[src/rtl/cpc_int_responder.sv]
// cpc_int_responder
//   Interrupt source and acknowledge responder for the CPC gate array, on the Z80 bus side.
//   It counts HSYNC falling edges and raises an interrupt request every INT_LINES lines. The
//   line count is re-aligned a few lines after each VSYNC rise. The responder drives the
//   acknowledge vector during the M1+IORQ cycle and clears the line counter when the
//   gate-array control register is written.
//
// Ports
//   clk       in   system clock, all state on posedge
//   reset_n   in   asynchronous active-low reset
//   hsync     in   CRTC horizontal sync (clk-synchronous, active high)
//   vsync     in   CRTC vertical sync (clk-synchronous, active high)
//   m1_n      in   Z80 M1 strobe
//   iorq_n    in   Z80 IORQ strobe
//   wr_n      in   Z80 WR strobe
//   A         in   Z80 address bus
//   cpu_dout  in   Z80 write data
//   int_n     out  interrupt request to the CPU, active low
//   ack_dout  out  vector byte for the CPU di mux
//   ack_oe    out  selects ack_dout onto CPU di during interrupt acknowledge
//   line_cnt  out  current line counter
module cpc_int_responder #(
    parameter int unsigned INT_LINES   = 52,
    parameter int unsigned VSYNC_DELAY = 2,
    parameter logic [7:0]  ACK_VECTOR  = 8'hFF
) (
    input  logic        clk,
    input  logic        reset_n,
    input  logic        hsync,
    input  logic        vsync,
    input  logic        m1_n,
    input  logic        iorq_n,
    input  logic        wr_n,
    input  logic [15:0] A,
    input  logic [7:0]  cpu_dout,
    output logic        int_n,
    output logic [7:0]  ack_dout,
    output logic        ack_oe,
    output logic [5:0]  line_cnt
);

    typedef enum logic {StIdle, StPend} state_e;

    state_e      state_q, state_d;
    logic [5:0]  cnt_q, cnt_d;
    logic [2:0]  vsd_q, vsd_d;
    logic        hs_q, vs_q, ack_lvl_q, gawr_lvl_q;

    logic        hs_fall, vs_rise;
    logic        ack_lvl, ack_ev;
    logic        gawr_lvl, gawr_ev, ga_clr;
    logic        set_req, realign;

    // Address/data bits this block does not decode.
    logic        unused_bits;
    assign unused_bits = ^{A[13:0], cpu_dout[5], cpu_dout[3:0]};

    // Each event fires once, when its input first reaches the active state. The previous
    // levels are registered, so a strobe that is held low produces a single event.
    always_comb begin
        hs_fall  = hs_q & ~hsync;
        vs_rise  = ~vs_q & vsync;
        ack_lvl  = ~m1_n & ~iorq_n;
        ack_ev   = ack_lvl & ~ack_lvl_q;
        gawr_lvl = ~iorq_n & ~wr_n & (A[15:14] == 2'b01) & (cpu_dout[7:6] == 2'b10);
        gawr_ev  = gawr_lvl & ~gawr_lvl_q;
        ga_clr   = gawr_ev & cpu_dout[4];
    end

    // Line counter and VSYNC realign.
    always_comb begin
        cnt_d   = cnt_q;
        set_req = 1'b0;
        realign = hs_fall && (vsd_q == 3'd1);

        // An acknowledge clears bit 5, so a realign cannot fire a second interrupt soon after.
        if (ack_ev) begin
            cnt_d[5] = 1'b0;
        end
        if (hs_fall) begin
            cnt_d = cnt_d + 6'd1;
            if (cnt_d == INT_LINES[5:0]) begin
                cnt_d   = 6'd0;
                set_req = 1'b1;
            end
        end
        if (realign) begin
            if (cnt_d[5]) begin
                set_req = 1'b1;
            end
            cnt_d = 6'd0;
        end
        if (ga_clr) begin
            cnt_d   = 6'd0;
            set_req = 1'b0;
        end

        vsd_d = vsd_q;
        if (vs_rise) begin
            vsd_d = VSYNC_DELAY[2:0];
        end else if (hs_fall && (vsd_q != 3'd0)) begin
            vsd_d = vsd_q - 3'd1;
        end
    end

    // Request FSM: a new request beats a simultaneous acknowledge, and a control-register
    // clear beats everything.
    always_comb begin
        state_d = state_q;
        unique case (state_q)
            StIdle: if (set_req && !ga_clr) state_d = StPend;
            StPend: if (ga_clr || (ack_ev && !set_req)) state_d = StIdle;
            default: state_d = StIdle;
        endcase
    end

    always_ff @(posedge clk or negedge reset_n) begin
        if (!reset_n) begin
            state_q    <= StIdle;
            cnt_q      <= 6'd0;
            vsd_q      <= 3'd0;
            hs_q       <= 1'b0;
            vs_q       <= 1'b0;
            ack_lvl_q  <= 1'b0;
            gawr_lvl_q <= 1'b0;
        end else begin
            state_q    <= state_d;
            cnt_q      <= cnt_d;
            vsd_q      <= vsd_d;
            hs_q       <= hsync;
            vs_q       <= vsync;
            ack_lvl_q  <= ack_lvl;
            gawr_lvl_q <= gawr_lvl;
        end
    end

    assign int_n    = (state_q != StPend);
    assign ack_oe   = ack_lvl;
    assign ack_dout = ACK_VECTOR;
    assign line_cnt = cnt_q;

endmodule

[config.mk]
export PLATFORM = asap7
export DESIGN_NAME = cpc_int_responder
export DESIGN_NICKNAME = d
export VERILOG_FILES = /design/src/rtl/cpc_int_responder.sv
export SDC_FILE = /design/constraint.sdc
export NUM_CORES = 1
export LEC_CHECK = 0
export BUFFER_PORTS_ARGS = -buffer_cell BUFx2_ASAP7_75t_R
export CAP_MARGIN = 20
export CORE_ASPECT_RATIO = 1.4
export CORE_MARGIN = 2
export CORE_UTILIZATION = 25
export CORNER = WC
export CTS_CLUSTER_DIAMETER = 50
export DETAILED_ROUTE_END_ITERATION = 16
export PLACE_DENSITY = 0.51
export SKIP_LAST_GASP = 1
export SYNTH_ARGS = -nofsm -noshare
export SYNTH_HDL_FRONTEND = slang
export SYNTH_SLANG_ARGS = --single-unit
[constraint.sdc]
# times in ps, capacitances in fF
create_clock -name clk -period 480 [get_ports clk]
set_input_delay 48 -clock clk [delete_from_list [all_inputs] [get_ports clk]]
set_output_delay 48 -clock clk [all_outputs]
set_load 1 [all_outputs]
==> flow_summary.toml, run 1 <==
[power]
powerDensity_nw_per_um2 = 4440
combPwrFrac = 0.380
switching_share = 0.379
p_sw_w = 0.0000274
power_w = 0.0000724
p_int_w = 0.0000448
irDropWorstVdd_uv = 1860
leakagePower_nw = 153
seq_power_share = 0.438
clock_power_share = 0.182

[floorplanning]
ios = 47
die_w_um = 9.93
die_y_um = 12.3
fp-row-count = 30
start_util = 0.261
die-area_sq_um = 122
fp.coreArea_sq_um = 47.2

[global_route]
grt_max_degree = 15
grt_pass1_wl_um = 425
overflow = 0
grt_pass1_vias = 889
grt_use_total = 0.0273

[clocking]
htree_levels = 1
clock_latency_ps = 61
post-cts-setup-buffers = 0
cts-root-buf = "BUFx2"
cts_made_buffers = 3
clock_sinks = 14
max-clock-path-buffers = 2
clk_pin_slew_worst_paths_ps = 37
cts_tree = "built"
cts.repair.resized = 0
cts_hold_buf = 5

[worst_setup_path]
rr_startpoint = "line_cnt[0]"
cp.arrival_ps = 420
critPathMaxStageDelay_ps = 129
crit_slowest_cell = "DFFASRHQNx1"
crit_type = "flop to flop"
r2r_end = "state_q"
startpoint = "line_cnt[0]"
critical_path.cell_chain = "OR5x2 -> INVx2 -> XNOR2x1 -> AND3x1 -> OA21x2"
endpoint_kind = "flop"
reg2reg_slack_ps = 98
crit_path_end = "state_q"
crit_family = "simple AND/OR/NAND/NOR gates"
cp_max_fo = 7
cp.depth = 5
worst_setup_path_start_kind = "flop"
required_ps = 518
reg2reg_depth = 5
crit_buf_inv = 1

[flow_run]
maxCapViolations = 0

[final_layout]
fillers = 250
final_area_sq_um = 16.3
syn_to_final_growth_pct = 32.3
utilization = 0.345
final_nets = 161
drive_gt1_frac = 0.422
diodes = 0

[synthesis]
synth.distinct_cells = 25
syn-cell-area_sq_um = 12.3
synth_area_leader_cell = "DFFASRHQNx1"
synth_top_flop_cell = "DFFASRHQNx1"
syn_area_per_cell_sq_um = 0.138
synthArstFlopShare = 1.00
synth.top_cells.by_count = "14 x DFFASRHQNx1, 11 x INVx1, 10 x BUFx2, 7 x NOR2x1, 7 x OA21x2"
ys_warn_count = 1
yosys.cell_count.top_type = "DFFASRHQNx1"
netlist.area_leader.share = 0.431
ys_seq_elements = 14
synthTopCellsByArea = "DFFASRHQNx1 43%, BUFx2 5.9%, OA21x2 5.8%, NOR2x1 5.0%, INVx1 3.9%"
synthCells = 89
ys_seq_area_frac = 0.431

[drt]
vias = 924
drtIter0Drc = 18
dr.pass1.iters = 2
drcViolationCount = 0
wl_um = 265
avgViaCountPerCell = 4.91
antenna_left = 0
wl_per_cell_um = 1.41

[timing]
fin_skew_ps = 4.07
period_share = 0.796
final.setup.tns_ps = 0
fmax_ghz = 2.62
hold_ws_ps = 11.0
worstMarginPinSlew_ps = 116
drv_slew = 0
finalHoldViolCount = 0
relSlewSlack = 0.638
setup_viol = 0
rsz0062_at_grt = "false"
post-route-min-period_ps = 382

[status]
status = "completed"

[min_path]
holdCritPathClass = "primary input to async pin"

[placement]
dpl_cell_area_sq_um = 15.7
io_buffers = 19
post-dp-hpwl_um = 220
routabilityCongestion = 0.490
[cells by family (layout without fill, tap and decap cells)]
logic type,Yosys count,after routing,synth area share
AO/OA/AOI/OAI,22,22,0.198
XOR/XNOR,1,1,0.0142
buffers and inverters,22,40,0.103
flip-flops,14,14,0.431
other,1,22,0.00355
AND/OR/NAND/NOR,29,29,0.251
[flip-flops by register name, indices dropped and copies added, names as in the netlist]
signal,flops
state_q,1
gawr_lvl_q,1
line_cnt,6
hs_q,1
ack_lvl_q,1
vs_q,1
vsd_q,3
[layout by cell type, fill, tap and decap left out, drive strengths merged]
master / Yosys / layout
OA21: 7 / 7
TIEHI: 1 / 22
OA22: 1 / 1
OR5: 1 / 1
INV: 12 / 12
OA211: 4 / 4
DFFASRHQN: 14 / 14
OR3: 2 / 2
AO221: 1 / 1
BUF: 10 / 28
AND2: 4 / 4
XNOR2: 1 / 1
AND5: 1 / 1
AND3: 3 / 3
NOR2: 8 / 8
NAND3: 1 / 1
OR2: 1 / 1
AOI21: 3 / 3
AO21: 5 / 5
AND4: 3 / 3
OAI21: 1 / 1
NAND2: 5 / 5
[worst min path at each step]
stage	from	to	slack (ps)	cells after the start
floorplan	reset_n	ack_lvl_q	20	0
global placement	vsync	vs_q	59	1
detailed placement	vsync	vs_q	60	1
CTS	reset_n	state_q	11	2
global route	vsync	vs_q	9	2
finish	reset_n	state_q	11	2
[layout make-up]
| type | instances | area, sq um | share of cell area |
|---|---|---|---|
| Tie cell | 22 | 0.962 | 0.0590 |
| Inverter | 12 | 0.539 | 0.0331 |
| Multi-Input combinational cell | 52 | 5.70 | 0.350 |
| Sequential cell | 14 | 5.31 | 0.326 |
| Tap cell | 60 | 1.75 | 0.107 |
| Clock buffer | 3 | 0.219 | 0.0134 |
| Timing Repair Buffer | 25 | 1.82 | 0.112 |
[stage by stage]
| stage | worst slack (ps) | instances |
|---|---|---|
| 2_1_floorplan | 115 | 110 |
| 3_3_place_gp | 99.9 | 180 |
| 3_5_place_dp | 101 | 180 |
| 4_1_cts | 99.1 | 188 |
| 5_1_grt | 91.0 | 188 |
| 6_report | 98.1 | 188 |
[metal layers]
metal | wire (um) | up-vias | track usage
M4 | 21 | 19 | 0.0149
M7 | 0 | - | 0
M3 | 140 | 55 | 0.0570
M1 | - | 344 | -
M5 | 11 | 0 | 0.0114
M6 | 0 | 0 | 0
M2 | 91 | 506 | 0.0498
[power groups by stage]
stage | clock network, W | registers (W) | logic [W]
3_3_place_gp | 0 | 0.0000323 | 0.0000269
3_5_place_dp | 0 | 0.0000324 | 0.0000273
6_report | 0.0000132 | 0.0000317 | 0.0000275
5_1_grt | 0.0000145 | 0.0000322 | 0.0000296
2_1_floorplan | 0 | 0.0000322 | 0.0000188
4_1_cts | 0.0000137 | 0.0000318 | 0.0000280
(Power assumes the default switching activity.)
==> run 2: changes to the inputs <==
Settings changed: ABC_AREA from default to 1, PLACE_DENSITY 0.51 to 0.52.
Clock period 480 ps to 348 ps, I/O delays scaled along.
==> run 2 against run 1 <==
Total power up 60%. Maximum frequency up 15%. Critical endpoint is now line_cnt[2]. Die area up 5.4%. Synthesized cell count up 12%. Non-clock buffer count up 8.
==> flow_summary.toml, run 2 <==
[timing]
relSlewSlack = 0.703
fin_skew_ps = 5.85
rsz0062_at_grt = "false"
setup_viol = 0
post-route-min-period_ps = 332
final.setup.tns_ps = 0
drv_slew = 0
finalHoldViolCount = 0
period_share = 0.953
fmax_ghz = 3.02
worst_slack_ps = 16.5
worstMarginPinSlew_ps = 95.0
hold_ws_ps = 14.5

[power]
leakagePower_nw = 173
irDropWorstVdd_uv = 1040
clock_power_share = 0.158
p_sw_w = 0.0000453
combPwrFrac = 0.467
power_w = 0.000116
seq_power_share = 0.375
switching_share = 0.391
p_int_w = 0.0000704
powerDensity_nw_per_um2 = 6440

[floorplanning]
die_y_um = 12.7
die_w_um = 10.2
die-area_sq_um = 129
fp.coreArea_sq_um = 51.1
start_util = 0.262
ios = 47
fp-row-count = 31

[synthesis]
synth.distinct_cells = 23
ys_warn_count = 1
netlist.area_leader.share = 0.397
ys_seq_elements = 14
synth_area_leader_cell = "DFFASRHQNx1"
synthArstFlopShare = 1.00
synthCells = 100
ys_seq_area_frac = 0.397
synthTopCellsByArea = "DFFASRHQNx1 40%, NAND2x1 7.2%, AOI21x1 7.0%, OAI21x1 7.0%, NOR2x1 4.6%"
syn_area_per_cell_sq_um = 0.134
syn-cell-area_sq_um = 13.4
synth_top_flop_cell = "DFFASRHQNx1"
synth.top_cells.by_count = "14 x DFFASRHQNx1, 11 x NAND2x1, 9 x INVx1"
yosys.cell_count.top_type = "DFFASRHQNx1"

[clocking]
cts_made_buffers = 3
clock_sinks = 14
clock_latency_ps = 62
cts.repair.resized = 0
htree_levels = 1
max-clock-path-buffers = 2
cts_tree = "built"
post-cts-setup-buffers = 0
cts-root-buf = "BUFx2"
clk_pin_slew_worst_paths_ps = 39

[worst_setup_path]
crit_top_cell = "OAI21x1"
crit_type = "flop to flop"
r2r_end = "line_cnt[2]"
endpoint_kind = "flop"
rr_startpoint = "line_cnt[0]"
cp.depth = 6
critical_path.cell_chain = "NOR2x2 -> NAND2x1 -> OAI21x1 -> AND2x4 -> OAI21x1 -> OAI21x1"
crit_family = "flip-flops"
required_ps = 386
cp_max_fo = 4
crit_buf_inv = 0
crit_slowest_cell = "DFFASRHQNx1"
reg2reg_depth = 6
startpoint = "line_cnt[0]"
reg2reg_slack_ps = 16
critPathMaxStageDelay_ps = 113
worst_setup_path_start_kind = "flop"
crit_path_end = "line_cnt[2]"
cp.arrival_ps = 370

[final_layout]
diodes = 0
drive_gt1_frac = 0.412
largest_register_ffs = 6
final_area_sq_um = 18.0
final_nets = 181
mostFrequentLayoutCells = "36 x BUFx2, 22 x TIEHIx1, 14 x DFFASRHQNx1, 11 x NAND2x1, 9 x INVx1"
syn_to_final_growth_pct = 34.6
layout_commonest_cell = "BUFx2"

[global_route]
grt_pass1_vias = 948
grt_use_total = 0.0259
overflow = 0
busiest_layer = "M3"
m2_usage = 0.0448
use_m3 = 0.0547
grt_pass1_wl_um = 422
grt_max_degree = 15
m4_usage = 0.00996

[drt]
wl_um = 252
vias = 917
drcViolationCount = 0
antenna_left = 0
wl_per_cell_um = 1.20
avgViaCountPerCell = 4.37
drtIter0Drc = 10
dr.pass1.iters = 2

[status]
status = "completed"

[placement]
io_buffers = 19
dp_slack_ps = 13.3
dpl_cell_area_sq_um = 17.2
routabilityCongestion = 0.504
post-dp-hpwl_um = 221

[flow_run]
maxCapViolations = 0

[min_path]
holdCritPathClass = "primary input to flop"
## run 2: per-stage QoR
stage          instances  utilization
6_report             210        0.352
5_1_grt              210        0.352
4_1_cts              210        0.352
3_5_place_dp         199        0.337
3_3_place_gp         199        0.337
2_1_floorplan        121            -
## run 2: worst reg2reg max path, stage by stage (launching register included)
cell and delay, ps:
DFFASRHQNx1 113, NOR2x2 38, NAND2x1 32, OAI21x1 39, AND2x4 37, OAI21x1 24, OAI21x1 24
## run 2: logic make-up (layout without fill, tap and decap cells)
| kind of cell | Yosys count | after routing | share of synthesized area |
|---|---|---|---|
| AO/OA/AOI/OAI | 21 | 21 | 0.179 |
| buffers and inverters | 24 | 51 | 0.112 |
| AND/OR/NAND/NOR | 37 | 37 | 0.273 |
| other | 1 | 22 | 0.00327 |
| XOR/XNOR | 3 | 3 | 0.0360 |
| flip-flops | 14 | 14 | 0.397 |
## run 2: worst min path at each step
stage | from | to | depth (start not counted)
floorplan | reset_n | ack_lvl_q | 0
global placement | vsync | vs_q | 1
detailed placement | vsync | vs_q | 1
CTS | wr_n | gawr_lvl_q | 3
global route | wr_n | gawr_lvl_q | 3
finish | cpu_dout[6] | gawr_lvl_q | 3
## run 2: layer usage
| layer | vias up | routed length, um |
|---|---|---|
| M1 | 377 | - |
| M2 | 474 | 76 |
| M3 | 39 | 136 |
| M4 | 27 | 14 |
| M5 | 0 | 24 |
| M6 | 0 | 0 |
| M7 | - | 0 |
## run 2: area by class of cell
type,count,area [sq um]
clock buffers,3,0.219
fillers,303,33.1
inverters,15,0.773
multi-input cells,61,6.52
flip-flops and latches,14,5.31
well taps,62,1.81
tie cells,22,0.962
repair buffers,33,2.41
## run 2: timing repair
item                                    4_1_cts  5_1_grt
endpoints found under the setup margin        0        0
endpoints found under the hold margin        17        0
hold buffers                                  8        0
## run 2: power by group through the flow
stage                     registers (W)  clock network (W)  logic [W]
final                         0.0000434          0.0000183  0.0000541
after global routing          0.0000439          0.0000205  0.0000577
after CTS                     0.0000436          0.0000189  0.0000551
after detailed placement      0.0000444                  0  0.0000538
after global placement        0.0000443                  0  0.0000532
after floorplan               0.0000458                  0  0.0000363
